===== config.mk =====
export PLATFORM = ihp-sg13g2
export DESIGN_NAME = cvxif_copro_responder
export DESIGN_NICKNAME = d
export VERILOG_FILES = /design/src/rtl/cvxif_copro_responder.sv
export SDC_FILE = /design/constraint.sdc
export NUM_CORES = 1
export LEC_CHECK = 0
export ABC_AREA = 1
export BUFFER_PORTS_ARGS = -buffer_cell sg13g2_buf_2
export CAP_MARGIN = 20
export CORE_ASPECT_RATIO = 1.1
export CORE_MARGIN = 18
export CORE_UTILIZATION = 50
export DETAILED_ROUTE_END_ITERATION = 7
export PLACE_DENSITY_LB_ADDON = 0.12
export SLEW_MARGIN = 5
export SYNTH_ARGS = -nofsm -noshare
export SYNTH_HDL_FRONTEND = slang
export SYNTH_SLANG_ARGS = --single-unit

===== constraint.sdc =====
create_clock -name clk_i -period 2.3 [get_ports clk_i]
set_input_delay 0.69 -clock clk_i [delete_from_list [all_inputs] [get_ports clk_i]]
set_output_delay 0.69 -clock clk_i [all_outputs]
set_load 0.05 [all_outputs]

===== src/rtl/cvxif_copro_responder.sv =====
// CV-X-IF coprocessor responder: custom-0 ADD/XOR issued into an in-order pending queue, executed once committed.
// Optional MUL (funct3=2) with registered multiplier is built when CVXIF_RESP_MUL_EN is defined.
module cvxif_copro_responder #(
    parameter int XLEN     = 32,
    parameter int ID_WIDTH = 3,
    parameter int DEPTH    = 4,
    parameter int MUL_LAT  = 3
) (
    input  logic                clk_i,
    input  logic                rst_i,
    input  logic                issue_valid_i,
    output logic                issue_ready_o,
    input  logic [31:0]         issue_instr_i,
    input  logic [XLEN-1:0]     issue_rs1_i,
    input  logic [XLEN-1:0]     issue_rs2_i,
    input  logic [ID_WIDTH-1:0] issue_id_i,
    output logic                issue_accept_o,
    output logic                issue_writeback_o,
    input  logic                commit_valid_i,
    input  logic [ID_WIDTH-1:0] commit_id_i,
    input  logic                commit_kill_i,
    output logic                result_valid_o,
    input  logic                result_ready_i,
    output logic [ID_WIDTH-1:0] result_id_o,
    output logic [XLEN-1:0]     result_data_o,
    output logic [4:0]          result_rd_o,
    output logic                result_we_o
);
    // state | meaning
    // IDLE  | waiting for a committed head; silently drops killed heads
    // EXEC  | latency down-counter running on latched operands
    // RESP  | result presented and held until result_ready_i
    localparam int PW = $clog2(DEPTH);
    localparam int CW = (MUL_LAT > 1) ? $clog2(MUL_LAT) : 1;

    typedef enum logic [1:0] {S_IDLE, S_EXEC, S_RESP} state_e;
    typedef enum logic [1:0] {OP_ADD, OP_XOR, OP_MUL} op_e;
    typedef struct packed {
        logic [ID_WIDTH-1:0] id;
        logic [4:0]          rd;
        op_e                 op;
        logic [XLEN-1:0]     rs1;
        logic [XLEN-1:0]     rs2;
        logic                committed;
        logic                killed;
    } entry_t;

    entry_t          q [DEPTH];
    logic [PW-1:0]   head, tail;
    logic [PW:0]     count;
    state_e          state;
    logic [CW-1:0]   cnt;
    op_e             op_r;
    logic [XLEN-1:0] a_r, b_r;
`ifdef CVXIF_RESP_MUL_EN
    logic [XLEN-1:0] mul_r;
`endif

    logic dec_ok;
    op_e  dec_op;
    always_comb begin
        dec_ok = 1'b0;
        dec_op = OP_ADD;
        if (issue_instr_i[6:0] == 7'h0B && issue_instr_i[31:25] == 7'd0) begin
            case (issue_instr_i[14:12])
                3'd0: dec_ok = 1'b1;
                3'd1: begin dec_ok = 1'b1; dec_op = OP_XOR; end
`ifdef CVXIF_RESP_MUL_EN
                3'd2: begin dec_ok = 1'b1; dec_op = OP_MUL; end
`endif
                default: dec_ok = 1'b0;
            endcase
        end
    end

    // register-source fields are not needed: operands arrive on issue_rs*_i
    logic unused_instr_bits;
    assign unused_instr_bits = ^issue_instr_i[24:15];

    logic push, pop, bypass, head_live;
    assign issue_ready_o     = !rst_i && (count != (PW+1)'(DEPTH));
    assign issue_accept_o    = !rst_i && dec_ok;
    assign issue_writeback_o = issue_accept_o;
    assign push      = issue_valid_i && issue_ready_o && dec_ok;
    assign bypass    = commit_valid_i && (commit_id_i == issue_id_i);
    assign head_live = (count != '0);
    assign pop = (state == S_IDLE && head_live && q[head].killed) ||
                 (state == S_RESP && result_ready_i);

    always_ff @(posedge clk_i) begin
        if (rst_i) begin
            state          <= S_IDLE;
            head           <= '0;
            tail           <= '0;
            count          <= '0;
            cnt            <= '0;
            op_r           <= OP_ADD;
            a_r            <= '0;
            b_r            <= '0;
`ifdef CVXIF_RESP_MUL_EN
            mul_r          <= '0;
`endif
            result_valid_o <= 1'b0;
            result_id_o    <= '0;
            result_data_o  <= '0;
            result_rd_o    <= '0;
            result_we_o    <= 1'b0;
        end else begin
            for (int i = 0; i < DEPTH; i++) begin
                if (commit_valid_i && ({1'b0, PW'(i) - head} < count) && q[i].id == commit_id_i) begin
                    if (commit_kill_i) q[i].killed <= 1'b1;
                    else               q[i].committed <= 1'b1;
                end
            end
            // the tail slot is never a live entry when pushing, so this cannot collide with the marking above
            if (push) begin
                q[tail] <= '{id: issue_id_i, rd: issue_instr_i[11:7], op: dec_op,
                             rs1: issue_rs1_i, rs2: issue_rs2_i,
                             committed: bypass && !commit_kill_i, killed: bypass && commit_kill_i};
                tail <= tail + 1'b1;
            end
            if (pop) head <= head + 1'b1;
            if (push && !pop)      count <= count + 1'b1;
            else if (pop && !push) count <= count - 1'b1;

            case (state)
                S_IDLE: begin
                    if (head_live && q[head].committed && !q[head].killed) begin
                        op_r        <= q[head].op;
                        a_r         <= q[head].rs1;
                        b_r         <= q[head].rs2;
                        result_id_o <= q[head].id;
                        result_rd_o <= q[head].rd;
                        cnt         <= (q[head].op == OP_MUL) ? CW'(MUL_LAT - 1) : '0;
`ifdef CVXIF_RESP_MUL_EN
                        mul_r       <= q[head].rs1 * q[head].rs2;
`endif
                        state       <= S_EXEC;
                    end
                end
                S_EXEC: begin
                    if (cnt == '0) begin
                        case (op_r)
                            OP_XOR:  result_data_o <= a_r ^ b_r;
`ifdef CVXIF_RESP_MUL_EN
                            OP_MUL:  result_data_o <= mul_r;
`endif
                            default: result_data_o <= a_r + b_r;
                        endcase
                        result_valid_o <= 1'b1;
                        result_we_o    <= 1'b1;
                        state          <= S_RESP;
                    end else begin
                        cnt <= cnt - 1'b1;
                    end
                end
                S_RESP: begin
                    if (result_ready_i) begin
                        result_valid_o <= 1'b0;
                        result_we_o    <= 1'b0;
                        state          <= S_IDLE;
                    end
                end
                default: state <= S_IDLE;
            endcase
        end
    end
endmodule


==> run_results.csv, run 1 <==
group,metric,value,unit
outcome,run_status,"finished with violations",
outcome,violations,"negative setup slack",
die,die_h,320,µm
die,start_util,0.509,
global_route,grt_pass1_wl,110,mm
timing,rsz0062_at_grt,"true",
clock_network,cts_sinks,419,
timing,setup_viol,5,
place,numPortBuffers,142,
logic_synthesis,synth.distinct_cells,28,
layout,multi_input_area,0.0136,mm²
place,pre_cts_ws,-0.0244,ns
clock_network,clk_latency,0.29,ns
layout,layout_common_cells,"o21ai_1, tiehi, dfrbpq_1",
routing,routedWlPerCell,23.4,µm
clock_network,cts.clk_slew.worst_paths,0.02,ns
timing,drv_fanout,0,
layout,layout_commonest_cell,"o21ai_1",
layout,final_util,0.625,
global_route,grtUsageTotal,0.0972,
power_and_ir_drop,vdd_ir_drop_max,18000,µV
global_route,grt_antenna_before_repair,0,
logic_synthesis,syn_area,0.0367,mm²
logic_synthesis,ys_warn_count,1,
global_route,grt_overflow,0,
timing,period_share,1.04,
critical_path,cp_slowest_cell,"dfrbpq_2",
clock_network,htree_levels,3,
layout,antenna_cells,0,
die,tap_cells,0,
clock_network,cts_tree,"done",
logic_synthesis,ys_seq_elements,419,
die,dieWidth,294,µm
critical_path,path_common_cell,"nand2_2",
power_and_ir_drop,p_leak,1920,nW
routing,drt-total-wl,70.8,mm
clock_network,cts-root-buf,"buf_16",
critical_path,crit_required,2.47,ns
layout,design_area,0.0451,mm²
routing,ant_nets,0,
global_route,grt_max_degree,9,
worst_hold_path,hp-start,"q[0][62]",
timing,max_freq,0.419,GHz
timing,finalHoldViolCount,0,
critical_path,endpoint_kind,"register",
layout,finalNetCount,3135,
timing,min_period,2.39,ns
critical_path,criticalPathCategory,"register to register",
critical_path,crit_fanout,3,
timing,relSlewSlack,0.852,
clock_network,ctsHoldBuffers,0,
logic_synthesis,ys_seq_area_frac,0.560,
die,core_area,0.0721,mm²
timing,slew_violations,0,
flow_run,max-cap-violations,0,
critical_path,crit_path_max_incr_delay,0.20,ns
die,ios,153,
clock_network,numCtsBuffers,62,
power_and_ir_drop,p_per_area,443,mW/mm²
clock_network,clock_path_buffers,3,
critical_path,start_kind,"register",
logic_synthesis,syn_avg_cell_area,16.1,µm²
critical_path,arrival,2.56,ns
global_route,grt_pass1_vias,16800,
critical_path,startpoint,"b_r[0]",
layout,fill_cells,3766,
layout,areaGrowthSynthToFinish,22.9,%
place,dp_hpwl,55.0,mm
routing,viasPerCell,5.51,
place,place_area,0.0419,mm²
logic_synthesis,netlist_instances,2283,
die,die_area,0.0942,mm²
worst_hold_path,min_path_type,"register to register",
layout,final-seq-area,0.0205,mm²
die,std_cell_rows,74,
timing,tightest_slew,0.372,ns
critical_path,r2r-start,"b_r[0]",
routing,drt_pass1_iterations,5,
timing,postLayoutSetupSlackWorst,-0.0870,ns
routing,num_vias,16700,
layout,drive_above_1_share,0.107,
place,gp_congestion,0.466,
timing,whs,0.285,ns
timing,finClkSkew,0.00975,ns
routing,drc,0,
routing,drt_iter0_markers,781,
## area by class of cell
class / count / area share
Sequential cell: 419 / 0.455
Multi-Input combinational cell: 1465 / 0.301
Timing Repair Buffer: 431 / 0.0821
Tie cell: 419 / 0.0674
Clock buffer: 66 / 0.0664
Inverter: 229 / 0.0276
## stage by stage
step	setup TNS [ns]	cells	total power, mW
after floorplan	0	2701	12.8
after global routing	-2.47	3029	20.6
final	-0.221	3029	20.0
after CTS	0	3014	20.0
after global placement	0	2936	13.7
after detailed placement	-0.0305	2938	13.7
## repair_timing
item,4_1_cts,5_1_grt
endpoints found under the setup margin,2,9
setup buffers,10,17
gates resized for setup,3,15
pin swaps,3,7
endpoints found under the hold margin,0,0
## worst max-delay path: cells and delay by family, from the launching register on
family	cells	cell delay [ns]
AO/OA/AOI/OAI	1	0.05
buffers and inverters	1	0.07
flip-flops	1	0.20
AND/OR/NAND/NOR	35	1.93
## kinds of logic after synthesis
| logic type | after synthesis | share of synthesized area |
|---|---|---|
| AOI/OAI and AO/OA | 799 | 0.198 |
| xor gates and xnor gates | 47 | 0.0186 |
| buffers and inverters | 398 | 0.0707 |
| DFF | 419 | 0.560 |
| muxes | 72 | 0.0356 |
| other | 1 | 0.000198 |
| and+or+nand+nor | 547 | 0.117 |
## state kept, by name, summed over array words and instances, names as in the netlist, 3 cells and up, named ones only
register and count:
q 300, a_r 32, result_rd_o 5, count 3, result_id_o 3, b_r 32, result_data_o 32
## path summary, 6_finish.rpt
kind,endpoint,slack [ns],cells past startpoint
setup / recovery,result_data_o[31],-0.09,37
setup reg to reg,result_data_o[31],-0.09,37
hold / removal,q[0][62],0.28,2
hold reg to reg,q[0][62],0.28,2
## per-layer routing
layer / vias to the layer above / track usage / wire length (µm)
Metal3: 248 / 0.152 / 30300
Metal1: 8946 / - / -
Metal2: 7484 / 0.244 / 38900
Metal5: - / 0 / 3
Metal4: 2 / 0.00130 / 1540
## synthesized netlist by cell type
cell type | number | area [µm²]
o21ai_1 | 513 | 4650
dfrbpq_1 | 419 | 20500
nand2_1 | 387 | 2810
a21oi_1 | 282 | 2560
inv_1 | 229 | 1250
buf_1 | 160 | 1160
mux2_1 | 72 | 1310
nor2_1 | 50 | 363
nand2_2 | 42 | 457
xnor2_1 | 37 | 537
nand3_1 | 23 | 209
nand2b_1 | 18 | 163
xor2_1 | 10 | 145
buf_8 | 6 | 142
nor3_1 | 6 | 54.4
nand4_1 | 5 | 54.4
nor4_1 | 5 | 54.4
buf_4 | 3 | 43.5
nand2b_2 | 3 | 43.5
nand3b_1 | 3 | 38.1
a21oi_2 | 2 | 29.0
nor2b_1 | 2 | 18.1
a221oi_1 | 1 | 14.5
a22oi_1 | 1 | 10.8
and3_1 | 1 | 12.7
nor2b_2 | 1 | 12.7
or2_2 | 1 | 10.9
tiehi | 1 | 7.26
## report_power, final
part           internal, mW  switching (mW)
Combinational         0.952            1.84
Sequential             10.6           0.296
Clock                  4.17            2.15
Total                  15.7            4.29
(Power assumes the default switching activity.)
==> run 2: changes to the inputs <==
--- a/config.mk
+++ b/config.mk
@@ -9,10 +9,11 @@
 export BUFFER_PORTS_ARGS = -buffer_cell sg13g2_buf_2
 export CAP_MARGIN = 20
 export CORE_ASPECT_RATIO = 1.1
-export CORE_MARGIN = 18
+export CORE_MARGIN = 35
 export CORE_UTILIZATION = 50
 export DETAILED_ROUTE_END_ITERATION = 7
 export PLACE_DENSITY_LB_ADDON = 0.12
+export SKIP_CTS_REPAIR_TIMING = 1
 export SLEW_MARGIN = 5
 export SYNTH_ARGS = -nofsm -noshare
 export SYNTH_HDL_FRONTEND = slang
==> run 2 against run 1 <==
  * The run still ends with negative setup slack unresolved
  * Core utilization shrank 0.081 points
  * Critical path depth decreased by 7
  * Setup slack got worse by 0.015 ns
  * Sequential share of layout area is 0.063 points higher
  * Cell area fell by 0.13%
  * Cell count shrank 0.17%
  * Global-route usage shrank 2.0 points
  * Clock skew shrank 0.00079 ns
  * Clock power is 0.6% lower
  * Critical path type unchanged
  * Register-to-register slack is essentially flat
  * Total power up 0.14%
  * Largest power group unchanged
==> run_results.csv, run 2 (synthesis gave the netlist of run 1 again) <==
group,metric,value,unit
global_route,grtUsageTotal,0.0771,
critical_path,crit_fanout,3,
power_and_ir_drop,p_comb_frac,0.143,
timing,max_freq,0.416,GHz
die,core_area,0.0721,mm²
layout,finalNetCount,3130,
die,die_h,354,µm
timing,finalHoldViolCount,0,
timing,slew_violations,0,
timing,drv_fanout,0,
timing,fin_tns_setup,-0.123,ns
timing,rsz0062_at_grt,"true",
power_and_ir_drop,pwr-share-seq,0.543,
critical_path,crit_required,2.45,ns
routing,viasPerCell,5.45,
clock_network,htree_levels,3,
power_and_ir_drop,p_sw,4.30,mW
place,place_area,0.0417,mm²
die,tap_cells,0,
outcome,violations,"negative setup slack",
timing,whs,0.285,ns
timing,period_share,1.04,
outcome,run_status,"finished with violations",
global_route,grt_pass1_wl,108,mm
worst_hold_path,hold_depth,2,
critical_path,start_kind,"register",
timing,min_period,2.40,ns
layout,drive_above_1_share,0.103,
power_and_ir_drop,power.share.clock,0.314,
timing,setup_viol,2,
routing,drt-total-wl,71.8,mm
layout,instances_no_fill,3024,
routing,drt_pass1_iterations,4,
layout,fill_cells,3688,
die,die_area,0.116,mm²
die,std_cell_rows,74,
power_and_ir_drop,internal-power,15.7,mW
die,start_util,0.509,
routing,ant_nets,0,
routing,drc,0,
power_and_ir_drop,vdd_ir_drop_max,10500,µV
critical_path,endpoint_kind,"register",
power_and_ir_drop,p_per_area,444,mW/mm²
layout,top_register,"q",
power_and_ir_drop,swShare,0.215,
clock_network,clock_path_buffers,3,
place,numPortBuffers,142,
timing,postLayoutSetupSlackWorst,-0.102,ns
clock_network,clk_latency,0.29,ns
clock_network,cts_tree,"done",
clock_network,numCtsBuffers,62,
place,gp_congestion,0.532,
clock_network,cts-root-buf,"buf_16",
critical_path,crit_path_max_incr_delay,0.19,ns
global_route,grt_pass1_vias,16600,
layout,layout_commonest_cell,"o21ai_1",
timing,relSlewSlack,0.865,
global_route,grt_overflow,0,
critical_path,arrival,2.55,ns
clock_network,cts_sinks,419,
place,dp_hpwl,56.2,mm
power_and_ir_drop,p_leak,1940,nW
layout,design_area,0.0450,mm²
critical_path,r2r_cells,30,
die,dieWidth,328,µm
timing,finClkSkew,0.00896,ns
layout,antenna_cells,0,
critical_path,path_common_cell,"buf_1",
place,dp_cells,2919,
layout,areaGrowthSynthToFinish,22.8,%
flow_run,max-cap-violations,0,
global_route,grt_max_degree,9,
layout,layout_common_cells,"o21ai_1, tiehi, dfrbpq_1",
global_route,grt_antenna_before_repair,0,
critical_path,criticalPathCategory,"register to register",
timing,tightest_slew,0.339,ns
routing,drt_iter0_markers,670,
routing,routedWlPerCell,23.8,µm
layout,largest_reg_flops,300,
critical_path,cp_slowest_cell,"dfrbpq_2",
clock_network,cts.clk_slew.worst_paths,0.02,ns
routing,num_vias,16500,
worst_hold_path,min_path_type,"register to register",
die,ios,153,
[run 2: changes by cell type in the layout (fill, tap and decap cells not counted), sizes merged]
cell  delta
buf      -5
[run 2: final timing paths]
path,slack (ns),to,startpoint
max,-0.10,b_r[0],b_r[0]
min,0.28,q[3][12],q[3][12]
max reg2reg,-0.10,b_r[0],b_r[0]
min reg2reg,0.28,q[3][12],q[3][12]
[run 2: layer usage]
metal	part of all wire	GRT usage	routed length, µm
Metal4	0.019	0.000572	1390
Metal5	0	0	0
Metal3	0.48	0.136	34300
Metal2	0.50	0.175	36100
[run 2: layout make-up]
cell class | instances | area, µm² | area share
clock buffers | 66 | 2990 | 0.0665
inverters | 229 | 1250 | 0.0277
multi-input cells | 1465 | 13600 | 0.301
flip-flops and latches | 419 | 20500 | 0.456
tie cells | 419 | 3040 | 0.0675
repair buffers | 426 | 3660 | 0.0812
[run 2: power by group through the flow]
stage                     registers, mW  clock network, mW  logic (mW)
after floorplan                    11.0                  0        1.85
after global placement             10.9                  0        2.74
after detailed placement           10.9                  0        2.78
after CTS                          10.9               6.36        2.80
after global routing               10.9               6.60        3.18
final                              10.9               6.28        2.86
[run 2: critical path: cells and delay by family, from the launching register on]
| kind | cells | cell delay (ns) |
|---|---|---|
| DFF | 1 | 0.19 |
| buffers and inverters | 28 | 1.93 |
| AOI/OAI and AO/OA | 2 | 0.14 |
[run 2: through the flow]
step / setup slack [ns] / utilization / power (mW)
after floorplan: 0.122 / - / 12.8
after global placement: 0.0837 / 0.579 / 13.7
after detailed placement: 0.0439 / 0.579 / 13.7
after CTS: 0.0170 / 0.621 / 20.0
after global routing: -0.306 / 0.625 / 20.7
final: -0.102 / 0.625 / 20.0
==> run 3: changes to the inputs <==
--- a/config.mk
+++ b/config.mk
@@ -13,6 +13,7 @@
 export CORE_UTILIZATION = 50
 export DETAILED_ROUTE_END_ITERATION = 7
 export PLACE_DENSITY_LB_ADDON = 0.12
+export SETUP_SLACK_MARGIN = 0.2
 export SKIP_CTS_REPAIR_TIMING = 1
 export SLEW_MARGIN = 5
 export SYNTH_ARGS = -nofsm -noshare
==> run 3 against run 2 <==
  * The run still ends with negative setup slack unresolved
  * Hold slack about the same
  * Die area unchanged
  * Highest routed layer unchanged
  * Sequential share of layout area about the same
  * Flip-flop and latch count unchanged
  * First-iteration DRC count decreased by 0.75%
  * Critical path type unchanged
  * Clock power increased by 0.6%
  * Largest cell class unchanged
  * Via count decreased by 0.18%
  * Combinational power decreased by 2%
  * Core utilization about the same
==> run_results.csv, run 3 (synthesis gave the netlist of run 1 again) <==
group,metric,value,unit
layout,drive_above_1_share,0.112,
layout,largest_reg_flops,300,
clock_network,htree_levels,3,
critical_path,endpoint_kind,"register",
layout,instances_no_fill,3003,
layout,layout_common_cells,"o21ai_1, tiehi, dfrbpq_1",
timing,period_share,1.01,
routing,drt_iter0_markers,665,
flow_run,max-cap-violations,0,
critical_path,crit_fanout,3,
critical_path,start_kind,"register",
power_and_ir_drop,p_leak,1930,nW
timing,finClkSkew,0.0146,ns
place,pre_cts_ws,-0.00191,ns
global_route,grt_max_degree,9,
timing,whs,0.285,ns
routing,ant_nets,0,
routing,viasPerCell,5.48,
place,dp_hpwl,56.9,mm
routing,drt-total-wl,72.1,mm
critical_path,criticalPathCategory,"register to register",
routing,num_vias,16500,
timing,slew_violations,0,
timing,rsz0062_at_grt,"true",
critical_path,cp_slowest_cell,"dfrbpq_1",
timing,min_period,2.31,ns
global_route,grt_pass1_vias,16700,
worst_hold_path,min_path_type,"register to register",
die,tap_cells,0,
outcome,run_status,"finished with violations",
clock_network,numCtsBuffers,62,
power_and_ir_drop,finalPower,20.0,mW
layout,finalNetCount,3109,
clock_network,clk_latency,0.29,ns
routing,drc,0,
critical_path,crit_required,2.47,ns
place,numPortBuffers,142,
clock_network,cts.clk_slew.worst_paths,0.02,ns
timing,finalHoldViolCount,0,
layout,areaGrowthSynthToFinish,22.9,%
timing,max_freq,0.432,GHz
die,ios,153,
die,die_area,0.116,mm²
timing,drv_fanout,0,
timing,fin_tns_setup,-0.0259,ns
timing,tightest_slew,0.293,ns
layout,antenna_cells,0,
place,dp_cells,2917,
outcome,violations,"negative setup slack",
global_route,grt_pass1_wl,110,mm
clock_network,cts_sinks,419,
die,die_h,354,µm
place,gp_congestion,0.533,
die,dieWidth,328,µm
clock_network,clock_path_buffers,3,
layout,top_register,"q",
routing,drt_pass1_iterations,4,
critical_path,path_common_cell,"nand2_2",
clock_network,cts-root-buf,"buf_16",
timing,postLayoutSetupSlackWorst,-0.0134,ns
routing,routedWlPerCell,24.0,µm
timing,setup_viol,2,
global_route,grt_overflow,0,
critical_path,crit_path_max_incr_delay,0.21,ns
power_and_ir_drop,vdd_ir_drop_max,18800,µV
layout,layout_commonest_cell,"o21ai_1",
die,std_cell_rows,74,
global_route,grtUsageTotal,0.0786,
die,start_util,0.509,
power_and_ir_drop,p_per_area,443,mW/mm²
global_route,grt_antenna_before_repair,0,
clock_network,cts_tree,"done",
critical_path,arrival,2.48,ns
die,core_area,0.0721,mm²
timing,relSlewSlack,0.883,
-- run 3: cell types whose count changed in the layout (fill, tap and decap cells not counted) --
cell     delta
buf_2       +4
nand2_2     +6
a21oi_2     +1
buf_8       +3
buf_4       +8
a21oi_1     -1
nand2_1     -6
buf_1      -37
buf_16      +1
-- run 3: path summary, 6_finish.rpt --
kind	cells after the start	slack [ns]	from	to
max	30	-0.01	b_r[0]	result_data_o[21]
min	2	0.28	q[0][54]	q[0][54]
min reg2reg	2	0.28	q[0][54]	q[0][54]
max reg2reg	30	-0.01	b_r[0]	result_data_o[21]
-- run 3: layer usage --
layer   up-vias  track usage  routed length, µm
Metal5        -            0                  0
Metal3      211        0.136              34200
Metal1     8892            -                  -
Metal4        0     0.000394               1290
Metal2     7348        0.181              36700
-- run 3: report_power, final --
group / internal [mW] / switching, mW / total [mW]
clock network: 4.17 / 2.15 / 6.32
logic: 0.931 / 1.86 / 2.79
registers: 10.6 / 0.299 / 10.9
-- run 3: area by class of cell --
| class | count | area [µm²] |
|---|---|---|
| clock buffer | 66 | 2990 |
| fill | 3720 | 27000 |
| inverter | 229 | 1250 |
| multi-input combinational | 1465 | 13600 |
| sequential | 419 | 20500 |
| tie | 419 | 3040 |
| timing repair buffer | 405 | 3660 |
-- run 3: per-stage QoR --
| stage | util | cell area (µm²) |
|---|---|---|
| after floorplan | - | 39700 |
| after global placement | 0.581 | 41900 |
| after detailed placement | 0.581 | 41900 |
| after CTS | 0.622 | 44900 |
| after global routing | 0.625 | 45100 |
| final | 0.625 | 45100 |
-- run 3: worst max-delay path, delay by kind of cell (launching register included) --
kind / cells / cell delay, ns
xor gates and xnor gates: 1 / 0.17
AOI/OAI and AO/OA: 1 / 0.11
buffers and inverters: 5 / 0.32
and+or+nand+nor: 23 / 1.36
DFF: 1 / 0.21
